===== config.mk =====
export PLATFORM = ihp-sg13g2
export DESIGN_NAME = shell_ctrl
export DESIGN_NICKNAME = d
export VERILOG_FILES = /design/src/rtl/shell_ctrl.sv
export SDC_FILE = /design/constraint.sdc
export NUM_CORES = 1
export LEC_CHECK = 0
export BUFFER_PORTS_ARGS = -buffer_cell sg13g2_buf_1
export CAP_MARGIN = 20
export CORE_ASPECT_RATIO = 0.7
export CORE_UTILIZATION = 46
export DETAILED_ROUTE_END_ITERATION = 10
export PLACE_DENSITY = 0.67
export SLEW_MARGIN = 20
export SYNTH_ARGS = -nofsm -noshare
export SYNTH_HDL_FRONTEND = slang
export SYNTH_SLANG_ARGS = --single-unit

===== constraint.sdc =====
create_clock -name i_clk_25m -period 1.75 [get_ports i_clk_25m]
set_input_delay 0.35 -clock i_clk_25m [delete_from_list [all_inputs] [get_ports i_clk_25m]]
set_output_delay 0.35 -clock i_clk_25m [all_outputs]
set_load 0.005 [all_outputs]

===== src/rtl/shell_ctrl.sv =====
// shell_ctrl: controls the single shell fired by tank 0 in the 640x480 display.
// The raw fire button is synchronised and debounced. A press arms a pending
// launch, and the shell spawns at the tank muzzle on the next frame tick. The
// shell then advances once per frame, retires at the playfield border, and a
// cooldown runs before the next shell may fire. A registered per-pixel hit flag
// is also produced for the renderer.
//
// Ports:
//   i_clk_25m      pixel clock (single clock domain)
//   i_rst          asynchronous, active-high reset
//   i_frame_tick   one-cycle pulse per frame (vertical blanking)
//   i_fire_n       raw fire button, active low, asynchronous
//   i_tank_x/y     tank 0 top-left corner (30x30 sprite)
//   i_tank_dir     tank 0 direction: 0 up, 1 down, 2 left, 3 right
//   i_x_pos/y_pos  current pixel coordinate
//   i_valid        current pixel lies in the visible area
//   o_shell_active a shell is in flight
//   o_shell_x/y    shell top-left corner
//   o_shell_dir    shell travel direction
//   o_shell_pixel  previous cycle's pixel lies on the shell
//   o_fire_count   shells launched, wraps 255->0
//
// state    | meaning
// ---------+-----------------------------------------------
// S_IDLE   | no shell; a pending press spawns on frame tick
// S_FLIGHT | shell moving one step per frame tick
// S_COOL   | shell retired; counting frames before re-arm
module shell_ctrl #(
  parameter int DEBOUNCE_CYCLES = 250000,
  parameter int SHELL_SIZE      = 4,
  parameter int SHELL_SPEED     = 4,
  parameter int COOLDOWN_FRAMES = 15,
  parameter int X_MIN           = 2,
  parameter int X_MAX           = 638,
  parameter int Y_MIN           = 1,
  parameter int Y_MAX           = 478
) (
  input  logic       i_clk_25m,
  input  logic       i_rst,
  input  logic       i_frame_tick,
  input  logic       i_fire_n,
  input  logic [9:0] i_tank_x,
  input  logic [9:0] i_tank_y,
  input  logic [1:0] i_tank_dir,
  input  logic [9:0] i_x_pos,
  input  logic [9:0] i_y_pos,
  input  logic       i_valid,
  output logic       o_shell_active,
  output logic [9:0] o_shell_x,
  output logic [9:0] o_shell_y,
  output logic [1:0] o_shell_dir,
  output logic       o_shell_pixel,
  output logic [7:0] o_fire_count
);

  localparam int DB_W = (DEBOUNCE_CYCLES > 2) ? $clog2(DEBOUNCE_CYCLES) : 1;
  localparam int CD_W = (COOLDOWN_FRAMES > 2) ? $clog2(COOLDOWN_FRAMES + 1) : 2;
  localparam logic [DB_W-1:0] DB_LAST = DB_W'(DEBOUNCE_CYCLES - 1);
  localparam logic [CD_W-1:0] CD_LAST = CD_W'(COOLDOWN_FRAMES - 1);

  localparam logic [10:0] SPEED11   = 11'(SHELL_SPEED);
  localparam logic [10:0] SIZE11    = 11'(SHELL_SIZE);
  localparam logic [10:0] REACH11   = 11'(SHELL_SIZE - 1 + SHELL_SPEED);
  localparam logic [10:0] UP_LIM    = 11'(Y_MIN + SHELL_SPEED);
  localparam logic [10:0] LEFT_LIM  = 11'(X_MIN + SHELL_SPEED);
  localparam logic [10:0] X_MAX11   = 11'(X_MAX);
  localparam logic [10:0] Y_MAX11   = 11'(Y_MAX);

  typedef enum logic [1:0] {S_IDLE = 2'd0, S_FLIGHT = 2'd1, S_COOL = 2'd2} state_t;

  state_t r_state, w_state_next;

  // input synchroniser and debouncer
  logic            r_fire_meta, r_fire_sync;
  logic            r_db_pressed;
  logic [DB_W-1:0] r_db_cnt;
  logic            r_press;
  logic            w_sync_pressed;

  assign w_sync_pressed = ~r_fire_sync;

  always_ff @(posedge i_clk_25m or posedge i_rst) begin
    if (i_rst) begin
      r_fire_meta  <= 1'b1;
      r_fire_sync  <= 1'b1;
      r_db_pressed <= 1'b0;
      r_db_cnt     <= '0;
      r_press      <= 1'b0;
    end else begin
      r_fire_meta <= i_fire_n;
      r_fire_sync <= r_fire_meta;
      r_press     <= 1'b0;
      if (w_sync_pressed == r_db_pressed) begin
        r_db_cnt <= '0;
      end else if (r_db_cnt == DB_LAST) begin
        r_db_cnt     <= '0;
        r_db_pressed <= w_sync_pressed;
        r_press      <= w_sync_pressed;
      end else begin
        r_db_cnt <= r_db_cnt + 1'b1;
      end
    end
  end

  // datapath registers
  logic            r_pending;
  logic [CD_W-1:0] r_cool;
  logic [9:0]      r_shell_x, r_shell_y;
  logic [1:0]      r_shell_dir;
  logic [7:0]      r_fire_count;
  logic            r_shell_pixel;

  logic        w_spawn, w_expire, w_cool_done, w_blocked;
  logic [10:0] w_tx, w_ty, w_sx, w_sy;
  logic [10:0] w_spawn_x, w_spawn_y, w_step_x, w_step_y;
  logic [10:0] w_dx, w_dy;
  logic        w_hit;

  assign w_tx = {1'b0, i_tank_x};
  assign w_ty = {1'b0, i_tank_y};
  assign w_sx = {1'b0, r_shell_x};
  assign w_sy = {1'b0, r_shell_y};

  always_comb begin
    w_spawn_x = w_tx;
    w_spawn_y = w_ty;
    case (i_tank_dir)
      2'd0: begin w_spawn_x = w_tx + 11'd13; w_spawn_y = w_ty;          end
      2'd1: begin w_spawn_x = w_tx + 11'd13; w_spawn_y = w_ty + 11'd26; end
      2'd2: begin w_spawn_x = w_tx;          w_spawn_y = w_ty + 11'd13; end
      default: begin w_spawn_x = w_tx + 11'd26; w_spawn_y = w_ty + 11'd13; end
    endcase
  end

  // a step is blocked when it would carry any shell pixel past the legal box
  always_comb begin
    w_step_x  = w_sx;
    w_step_y  = w_sy;
    w_blocked = 1'b0;
    case (r_shell_dir)
      2'd0: begin w_blocked = (w_sy < UP_LIM);              w_step_y = w_sy - SPEED11; end
      2'd1: begin w_blocked = (w_sy + REACH11 > Y_MAX11);   w_step_y = w_sy + SPEED11; end
      2'd2: begin w_blocked = (w_sx < LEFT_LIM);            w_step_x = w_sx - SPEED11; end
      default: begin w_blocked = (w_sx + REACH11 > X_MAX11); w_step_x = w_sx + SPEED11; end
    endcase
  end

  assign w_spawn     = (r_state == S_IDLE) && i_frame_tick && r_pending;
  assign w_expire    = (r_state == S_FLIGHT) && i_frame_tick && w_blocked;
  assign w_cool_done = (r_state == S_COOL) && i_frame_tick && (r_cool == CD_LAST);

  always_ff @(posedge i_clk_25m or posedge i_rst) begin
    if (i_rst) r_state <= S_IDLE;
    else       r_state <= w_state_next;
  end

  always_comb begin
    w_state_next = r_state;
    case (r_state)
      S_IDLE:   if (w_spawn)     w_state_next = S_FLIGHT;
      S_FLIGHT: if (w_expire)    w_state_next = S_COOL;
      S_COOL:   if (w_cool_done) w_state_next = S_IDLE;
      default:                   w_state_next = S_IDLE;
    endcase
  end

  always_comb begin
    o_shell_active = (r_state == S_FLIGHT);
  end

  // unsigned 11-bit differences: a pixel left of / above the shell wraps to a
  // large value and so never satisfies the size compare
  assign w_dx  = {1'b0, i_x_pos} - w_sx;
  assign w_dy  = {1'b0, i_y_pos} - w_sy;
  assign w_hit = o_shell_active && i_valid && (w_dx < SIZE11) && (w_dy < SIZE11);

  always_ff @(posedge i_clk_25m or posedge i_rst) begin
    if (i_rst) begin
      r_pending     <= 1'b0;
      r_cool        <= '0;
      r_shell_x     <= '0;
      r_shell_y     <= '0;
      r_shell_dir   <= '0;
      r_fire_count  <= '0;
      r_shell_pixel <= 1'b0;
    end else begin
      r_shell_pixel <= w_hit;
      // presses outside IDLE are dropped, never queued
      if (w_spawn)
        r_pending <= 1'b0;
      else if (r_press && (r_state == S_IDLE))
        r_pending <= 1'b1;

      if (w_spawn) begin
        r_shell_x    <= w_spawn_x[9:0];
        r_shell_y    <= w_spawn_y[9:0];
        r_shell_dir  <= i_tank_dir;
        r_fire_count <= r_fire_count + 8'd1;
      end else if ((r_state == S_FLIGHT) && i_frame_tick && !w_blocked) begin
        r_shell_x <= w_step_x[9:0];
        r_shell_y <= w_step_y[9:0];
      end

      if (w_expire)
        r_cool <= '0;
      else if ((r_state == S_COOL) && i_frame_tick)
        r_cool <= r_cool + 1'b1;
    end
  end

  assign o_shell_x     = r_shell_x;
  assign o_shell_y     = r_shell_y;
  assign o_shell_dir   = r_shell_dir;
  assign o_shell_pixel = r_shell_pixel;
  assign o_fire_count  = r_fire_count;

endmodule


==> impl_metrics.csv, run 1 <==
group,metric,value,unit
route,wl,16.8,mm
run_status,violations,"fanout limit",
timing,max_slew_margin,88.9,%
timing,max_freq,610,MHz
run,maxCapViolCount,0,
min_path,hp-class,"primary input to register",
worst_setup_path,crit_type,"register to register",
layout,final_cells,695,
yosys,synth_top_cell_area_share,36.5,%
clock_network,cts_tree,"done",
global_route,grt_pass1_wl,26.4,mm
global_route,grt_start_max_net_pins,17,
yosys,syn_avg_cell_area,14.3,um^2
clock_network,ctsHtreeMaxLevel,4,
layout,nNetsFinal,740,
route,drc,0,
yosys,synth_seq_area_share,36.5,%
global_route,antenna_found_initial,0,
clock_network,cts_hold_buf,0,
worst_setup_path,crit_buf_inv,0,
worst_setup_path,path_cells,"nor2b_1 > a221oi_1 > nand4_1 > a21oi_2 > nor3_1 > or4_1 > a22oi_1 > nand4_1 > a221oi_1",
layout,final_common_cell,"buf_1",
timing,tightest_slew,279,ps
layout,fin_util,56.7,%
route,first_iter_violations,230,
pwr,irDropWorstVdd,12.0,mV
worst_setup_path,worst-path-max-fanout,7,
timing,finalSetupViolCount,0,
clock_network,path_clk_slew,30,ps
clock_network,cts_buffers,17,
yosys,ys_ff_latch,60,
layout,final_cell_mix,"buf_1, nor2_1, dfrbpq_1, nand2_1",
timing,drv_slew,0,
timing,fin_crit,1640,ps
place,port_buffers,78,
timing,drv_fanout,1,
pwr,finalPower,0.00624,W
yosys,synthCells,564,
route,dr.pass1.iters,4,
clock_network,clock_latency,290,ps
floorplanning,start_util,48.2,%
place,globalplace.congestion,0.512,
floorplanning,die_w,193,um
worst_setup_path,crit_path_end_kind,"register",
clock_network,cts_root_buffer,"buf_8",
global_route,grt_pass1_vias,4265,
global_route,grt_use_total,8.02,%
run_status,outcome,"finished, violations left",
floorplanning,fp.coreArea,0.0167,mm^2
yosys,yosysWarnings,1,
route,viasPerCell,6.15,
timing,rsz0062_at_grt,"true",
place,dpl.hpwl,13.7,mm
layout,drive_gt1_share,6.33,%
floorplanning,die_h,146,um
route,wl_per_cell,24.2,um
clock_network,clockBufferDepth,2,
pwr,power_density,658,mW/mm^2
layout,areaGrowthSynthToFinish,17.7,%
floorplanning,n_tap_cell,0,
timing,post-route-period-util,93.7,%
worst_setup_path,cp.required,1900,ps
clock_network,clock-sinks,60,
layout,antennaDiodeCount,0,
yosys,ys_types,40,
worst_setup_path,arrival,1790,ps
worst_setup_path,cp_slowest_stage_delay,250,ps
timing,hold_violations,0,
yosys,yosysTopAreaCell,"dfrbpq_1",
place,placed_area,0.00867,mm^2
worst_setup_path,startpoint_type,"register",
worst_setup_path,critPathTopFamily,"simple AND/OR/NAND/NOR gates",
floorplanning,rows,28,
worst_setup_path,cpMaxStageDelayCell,"or4_1",
global_route,overflow,0,
yosys,netlist_area,0.00806,mm^2
layout,fin_area,0.00948,mm^2
pwr,p_leak,500,nW
floorplanning,ios,79,
yosys,yosys-top-cells-area,"dfrbpq_1, xnor2_1, nor2_1, xor2_1, a21oi_1",
route,ant_nets,0,
layout,fillers,946,
place,placedCellCount,669,
route,vias,4272,
yosys,syn_nets,611,
timing,worst_clock_skew,4.67,ps
floorplanning,die_area,0.0282,mm^2
[repair_timing]
action                     in CTS  in global routing
resized for setup               0                  1
setup buffers                   0                  5
setup endpoints to repair       0                 10
[power breakdown]
| part | internal [W] | switching, W | total [W] |
|---|---|---|---|
| sequential | 0.00227 | 0.000270 | 0.00254 |
| combinational | 0.000797 | 0.00102 | 0.00182 |
| clock | 0.00137 | 0.000507 | 0.00188 |
[synthesized netlist by cell type, drive strengths merged]
library cell,count
nor2,69
dfrbpq,60
nand2,44
a21oi,40
xnor2,39
o21ai,34
buf,33
inv,29
nor2b,29
xor2,29
nand3,25
nor3,21
nand2b,17
and2,16
nand4,15
nor4,13
a221oi,10
mux2,10
a21o,5
a22oi,5
and3,5
or4,5
and4,4
or2,4
nand3b,2
or3,1
[routing by layer]
layer	part of all wire [%]	global-route usage (%)	wire, um	vias to the layer above
Metal1	-	-	-	2231
Metal2	49	17.8	8320	1928
Metal3	48	14.5	8140	106
Metal4	2.1	0	347	7
Metal5	0.23	0	39	-
[final cells by class]
cell class,instances,area [um^2],area share (%)
clock buffers,17,749,7.90
clock inverters,4,21.8,0.230
inverters,29,165,1.74
multi-input cells,442,4560,48.1
flip-flops and latches,60,2940,31.0
repair buffers,143,1050,11.1
[flip-flops by register name, summed over array words and instances, names as in the netlist, 2 cells and up]
name,flops
o_fire_count,8
o_shell_dir,2
o_shell_x,10
o_shell_y,10
r_cool,4
r_db_cnt,18
r_state,2
[path summary, 6_finish.rpt]
kind                            slack [ps]  cells after the start         start              end
worst max-delay path                   110                      9  o_shell_y[1]    o_shell_pixel
worst min-delay path                   170                      2      i_fire_n      r_fire_meta
worst max register to register         110                      9  o_shell_y[1]    o_shell_pixel
worst min register to register         200                      0   r_fire_meta      r_fire_sync
max in group asynchronous              920                      4         i_rst     o_shell_y[6]
min in group asynchronous              400                      2         i_rst  o_fire_count[6]
[cell families after synthesis]
family                    count (synthesis)  share of synthesized area [%]
muxes                                    10                           2.25
and+or+nand+nor                         270                           30.4
buffers and inverters                    62                           6.98
DFF                                      60                           36.5
xor gates and xnor gates                 68                           12.2
AOI/OAI and AO/OA                        94                           11.7
[stage by stage]
stage	TNS, ps	worst slack [ps]	hold WS [ps]
detailed placement	-36.4	-36.4	191
global placement	0	41.9	189
global route	-63.8	-60.1	166
floorplan	0	140	184
CTS	0	77.7	163
finish	0	110	171
Power figures use the tool's default switching activity.
==> run 2, diff against run 1 <==
==> constraint.sdc (replaced) <==
create_clock -name i_clk_25m -period 1.75 [get_ports i_clk_25m]
set_input_delay 0.35 -clock i_clk_25m [delete_from_list [all_inputs] [get_ports i_clk_25m]]
set_output_delay 0.35 -clock i_clk_25m [all_outputs]
set_load 0.1 [all_outputs]
==> impl_metrics.csv, run 2 (same netlist as run 1, synthesis figures left out) <==
group,metric,value,unit
worst_setup_path,rr_worst_depth,11,
timing,max_freq,596,MHz
clock_network,cts_hold_buf,0,
min_path,hold_end,"r_fire_meta",
worst_setup_path,crit_type,"register to register",
floorplanning,rows,28,
timing,max_slew_margin,82.2,%
place,dpl.hpwl,14.0,mm
run_status,violations,"fanout limit",
global_route,grt_pass1_vias,4360,
clock_network,cts_buffers,17,
route,wl,17.5,mm
run,maxCapViolCount,0,
clock_network,clock-sinks,60,
layout,antennaDiodeCount,0,
place,globalplace.congestion,0.522,
global_route,grt_pass1_wl,27.6,mm
timing,worst_clock_skew,7.72,ps
layout,final_cells,703,
layout,drive_gt1_share,7.40,%
worst_setup_path,crit_path_end_kind,"register",
floorplanning,start_util,48.2,%
layout,final_cell_mix,"buf_1, nor2_1, dfrbpq_1, nand2_1",
timing,rsz0062_at_grt,"true",
global_route,antenna_found_initial,0,
route,wl_per_cell,24.9,um
layout,areaGrowthSynthToFinish,18.9,%
worst_setup_path,regToRegSetupSlack,70,ps
pwr,power.share.clock,25.8,%
worst_setup_path,r2r_start,"o_shell_y[2]",
timing,fin_crit,1680,ps
layout,nNetsFinal,748,
worst_setup_path,arrival,1810,ps
clock_network,clockBufferDepth,2,
global_route,grt_use_total,8.38,%
clock_network,clock_latency,290,ps
worst_setup_path,startpoint_type,"register",
timing,fin_setup_tns,0,ps
min_path,hp-class,"primary input to register",
timing,tightest_slew,447,ps
route,vias,4278,
worst_setup_path,r2r_end,"o_shell_pixel",
worst_setup_path,cp.required,1880,ps
global_route,grt.metal2_usage,19.4,%
clock_network,cts_root_buffer,"buf_8",
floorplanning,die_w,193,um
clock_network,cts_tree,"done",
min_path,hold_depth,2,
route,drc,0,
worst_setup_path,startpoint,"o_shell_y[2]",
floorplanning,fp.coreArea,0.0167,mm^2
floorplanning,die_h,146,um
clock_network,path_clk_slew,30,ps
timing,finalSetupViolCount,0,
run_status,outcome,"finished, violations left",
layout,largest_reg_flops,18,
global_route,grt_start_max_net_pins,17,
floorplanning,die_area,0.0282,mm^2
floorplanning,ios,79,
pwr,switchingPower,0.00277,W
clock_network,ctsHtreeMaxLevel,4,
place,placedCellCount,666,
floorplanning,n_tap_cell,0,
pwr,irDropWorstVdd,7.95,mV
pwr,seq_power_share,35.5,%
pwr,switching_share,38.1,%
worst_setup_path,worst-path-max-fanout,8,
timing,drv_fanout,1,
timing,drv_slew,0,
route,viasPerCell,6.09,
layout,regMostFlops,"r_db_cnt",
global_route,metal3_usage,14.5,%
layout,final_common_cell,"buf_1",
global_route,overflow,0,
timing,post-route-period-util,95.9,%
pwr,comb_power_share,38.7,%
global_route,top_usage_layer,"Metal2",
pwr,p_leak,495,nW
route,dr.pass1.iters,4,
place,port_buffers,78,
pwr,power_density,759,mW/mm^2
pwr,power.internal,0.00450,W
layout,fillers,943,
global_route,grt.metal4_usage,0,%
route,first_iter_violations,261,
min_path,hold_start,"i_fire_n",
timing,hold_violations,0,
route,ant_nets,0,
[run 2: per-layer routing]
metal | part of all wire, % | wire, um | vias up
Metal1 | - | - | 2253
Metal2 | 50 | 8750 | 1921
Metal3 | 47 | 8290 | 102
Metal4 | 2.5 | 436 | 2
Metal5 | 0.0057 | 1 | -
[run 2: layout make-up]
| cell class | instances | area [um^2] | share of cell area (%) |
|---|---|---|---|
| flip-flops and latches | 60 | 2950 | 30.7 |
| inverters | 29 | 167 | 1.74 |
| multi-input cells | 442 | 4580 | 47.8 |
| repair buffers | 151 | 1120 | 11.7 |
| clock buffers | 17 | 749 | 7.82 |
| clock inverters | 4 | 21.8 | 0.227 |
[run 2: worst max-delay path, stage by stage (launching register included)]
cell      delay [ps]
dfrbpq_2         220
and2_1            90
a221oi_1         150
nand4_1          170
buf_1            110
a21oi_2           80
buf_8             90
nor3_2            30
or4_1            220
a22oi_1          100
nand4_1          140
a221oi_1         130
[run 2: timing repair]
item / in CTS / in global routing
setup endpoints to repair: 0 / 9
resized for setup: 0 / 6
setup buffers: 0 / 16
[run 2: worst max-delay path by stage]
stage	slack, ps	to	cells after the start
finish	70	o_shell_pixel	11
global route	-50	o_shell_pixel	11
CTS	20	o_shell_pixel	9
detailed placement	-120	o_shell_pixel	10
global placement	30	o_shell_pixel	10
floorplan	-4	o_shell_pixel	10
[run 2: power by group through the flow]
stage | logic [W] | clock network [W] | registers (W)
after floorplan | 0.00149 | 0 | 0.00336
after global placement | 0.00263 | 0 | 0.00257
after detailed placement | 0.00268 | 0 | 0.00258
after CTS | 0.00270 | 0.00191 | 0.00257
after global routing | 0.00300 | 0.00197 | 0.00263
final | 0.00281 | 0.00188 | 0.00258
[run 2: metrics by stage]
| step | hold WS (ps) | utilization, % | cell area, um^2 | power (W) | setup slack, ps |
|---|---|---|---|---|---|
| final | 167 | 57.3 | 9580 | 0.00728 | 71.8 |
| after CTS | 156 | 56.5 | 9440 | 0.00718 | 16.3 |
| after detailed placement | 187 | 51.9 | 8670 | 0.00527 | -125 |
| after global routing | 154 | 57.3 | 9580 | 0.00760 | -54.6 |
| after global placement | 187 | 51.9 | 8670 | 0.00520 | 31.4 |
| after floorplan | 184 | - | 8100 | 0.00485 | -3.73 |
==> run 3, diff against run 2 <==
--- a/config.mk
+++ b/config.mk
@@ -5,9 +5,10 @@
 export SDC_FILE = /design/constraint.sdc
 export NUM_CORES = 1
 export LEC_CHECK = 0
+export ABC_AREA = 1
 export BUFFER_PORTS_ARGS = -buffer_cell sg13g2_buf_1
 export CAP_MARGIN = 20
-export CORE_ASPECT_RATIO = 0.7
+export CORE_ASPECT_RATIO = 0.9
 export CORE_UTILIZATION = 46
 export DETAILED_ROUTE_END_ITERATION = 10
 export PLACE_DENSITY = 0.67
==> constraint.sdc (replaced) <==
create_clock -name i_clk_25m -period 1.75 [get_ports i_clk_25m]
set_input_delay 0.35 -clock i_clk_25m [delete_from_list [all_inputs] [get_ports i_clk_25m]]
set_output_delay 0.35 -clock i_clk_25m [all_outputs]
set_load 0.005 [all_outputs]
==> impl_metrics.csv, run 3 <==
group,metric,value,unit
worst_setup_path,crit_path_end_kind,"register",
global_route,grt_use_total,8.27,%
floorplanning,die_h,159,um
floorplanning,die_w,172,um
pwr,power.internal,0.00405,W
pwr,irDropWorstVdd,15.6,mV
timing,worst_clock_skew,4.47,ps
layout,areaGrowthSynthToFinish,16.9,%
yosys,synthCells,629,
timing,drv_slew,0,
yosys,yosys-top-cells-area,"dfrbpq_1, nand2_1, nor2_1, inv_1, xnor2_1",
clock_network,path_clk_slew,30,ps
floorplanning,fp.coreArea,0.0165,mm^2
timing,finalSetupViolCount,0,
route,metal2Wirelength,8.51,mm
place,port_buffers,78,
route,dr.pass1.iters,4,
place,placed_area,0.00853,mm^2
yosys,ys.flop_type,"dfrbpq_1",
pwr,finalPower,0.00609,W
pwr,p_leak,493,nW
yosys,netlist_area,0.00780,mm^2
worst_setup_path,cp.required,1970,ps
clock_network,clockBufferDepth,2,
timing,hold_violations,0,
worst_setup_path,startpoint_type,"register",
route,first_iter_violations,206,
timing,tightest_slew,351,ps
place,placedCellCount,730,
floorplanning,rows,32,
pwr,switching_share,33.4,%
yosys,yosysWarnings,1,
timing,post-route-period-util,96.1,%
timing,max_slew_margin,86.0,%
floorplanning,start_util,47.1,%
timing,rsz0062_at_grt,"true",
global_route,grt_pass1_vias,4470,
layout,fin_area,0.00912,mm^2
pwr,comb_power_share,39.4,%
clock_network,cts_root_buffer,"buf_4",
min_path,hp-class,"primary input to register",
yosys,synthTopCellsByCount,"nand2_1, inv_1, nor2_1",
layout,final_cell_mix,"buf_1, nand2_1, inv_1, nor2_1, dfrbpq_1",
route,vias,4312,
run_status,outcome,"finished, violations left",
route,ant_nets,0,
pwr,seq_power_share,42.6,%
floorplanning,ios,79,
yosys,synth_xor_xnor_area_share,8.37,%
global_route,grt_start_max_net_pins,17,
route,wl_per_cell,21.0,um
clock_network,clock_latency,330,ps
yosys,synth_top_cell_area_share,37.7,%
yosys,synth-simple-area-share,33.8,%
clock_network,cts_buffers,17,
yosys,synth.most_common_cell,"nand2_1",
route,dr_wl_metal4,256,um
global_route,overflow,0,
route,wl,16.2,mm
yosys,syn_avg_cell_area,12.4,um^2
timing,fin_crit,1680,ps
timing,fin_hold_ws,133,ps
worst_setup_path,crit_type,"register to register",
route,viasPerCell,5.59,
yosys,muxShareOfSynthArea,0,%
run_status,violations,"fanout limit",
clock_network,clock-sinks,60,
layout,largest_reg_flops,18,
floorplanning,die_area,0.0273,mm^2
worst_setup_path,arrival,1900,ps
place,globalplace.congestion,0.507,
yosys,ys_ff_latch,60,
route,drc,0,
layout,final_cells,771,
yosys,syn_nets,676,
layout,drive_gt1_share,6.74,%
timing,drv_fanout,1,
run,maxCapViolCount,0,
pwr,power.share.clock,18.0,%
global_route,grt_pass1_wl,26.5,mm
global_route,antenna_found_initial,0,
worst_setup_path,worst-path-max-fanout,4,
floorplanning,n_tap_cell,0,
route,dr_wl_metal3,7.40,mm
clock_network,cts_hold_buf,0,
layout,antennaDiodeCount,0,
yosys,yosysTopAreaCell,"dfrbpq_1",
clock_network,ctsHtreeMaxLevel,4,
yosys,synth_seq_area_share,37.7,%
place,dpl.hpwl,13.3,mm
pwr,switchingPower,0.00204,W
layout,final_common_cell,"buf_1",
layout,regMostFlops,"r_db_cnt",
yosys,ys_types,30,
timing,max_freq,594,MHz
yosys,synth_compound_area_share,11.9,%
layout,nNetsFinal,816,
pwr,power_density,668,mW/mm^2
yosys,synth_comb_area_leader,"simple AND/OR/NAND/NOR gates",
clock_network,cts_tree,"done",
-- run 3: cell count changes in the layout (fill, tap and decap cells not counted), moves of 11 or more --
cell	previous run	this run
and2_1	16	3
buf_1	145	127
buf_16	16	0
buf_8	2	16
inv_1	30	97
nand2_1	43	103
nand2_2	1	12
nor2_1	64	82
nor3_1	18	30
xor2_1	29	11
-- run 3: critical path: stages (launching register included) --
cell	delay, ps
dfrbpq_2	190
nand2_2	60
nor2b_2	80
nand2_2	100
nor3_2	140
and2_2	150
nand2_2	60
nor2b_2	70
nand2_2	60
nor2b_2	80
nand2_2	70
nor2_2	90
nand2_2	70
nor2b_2	80
and2_2	130
nand2_2	60
nor2b_2	90
-- run 3: path summary, 6_finish.rpt --
kind                       depth (start not counted)  slack [ps]      endpoint        start
max                                               16          70  r_db_cnt[16]  r_db_cnt[0]
min                                                2         130   r_fire_meta     i_fire_n
max reg2reg                                       16          70  r_db_cnt[16]  r_db_cnt[0]
min reg2reg                                        0         210   r_fire_sync  r_fire_meta
max in group asynchronous                          4         920   r_db_cnt[9]        i_rst
min in group asynchronous                          2         350     r_cool[2]        i_rst
-- run 3: metrics by stage --
step	utilization [%]	TNS, ps	worst slack [ps]
6_report	55.1	0	67.7
5_1_grt	55.1	-128	-56.4
4_1_cts	54.0	0	52.0
3_5_place_dp	51.5	0	48.4
3_3_place_gp	51.5	0	106
2_1_floorplan	-	0	140
-- run 3: per-layer routing --
metal | GRT usage (%) | vias to the layer above | part of all wire (%)
Metal1 | - | 2349 | -
Metal2 | 19.5 | 1888 | 53
Metal3 | 14.0 | 71 | 46
Metal4 | 0 | 4 | 1.6
Metal5 | 0 | - | 0.056
-- run 3: cell families after synthesis --
| kind of cell | count (synthesis) |
|---|---|
| AND/OR/NAND/NOR | 319 |
| buffers and inverters | 108 |
| AO/OA/AOI/OAI | 97 |
| flip-flops | 60 |
| XOR/XNOR | 45 |
-- run 3: final cells by class --
type | instances | area, um^2
clock buffers | 17 | 392
inverters | 93 | 506
multi-input cells | 461 | 4250
repair buffers | 136 | 1000
clock inverters | 4 | 21.8
fillers | 1023 | 7430
flip-flops and latches | 60 | 2940
-- run 3: what timing repair did --
item | in CTS | in global routing
setup endpoints to repair | 0 | 18
resized for setup | 0 | 8
setup buffers | 0 | 20
-- run 3: power groups by stage --
| stage | clock, W | sequential [W] | combinational [W] |
|---|---|---|---|
| global placement | 0 | 0.00260 | 0.00230 |
| CTS | 0.00111 | 0.00259 | 0.00236 |
| detailed placement | 0 | 0.00261 | 0.00234 |
| finish | 0.00109 | 0.00260 | 0.00240 |
| floorplan | 0 | 0.00255 | 0.00175 |
| global route | 0.00118 | 0.00264 | 0.00271 |
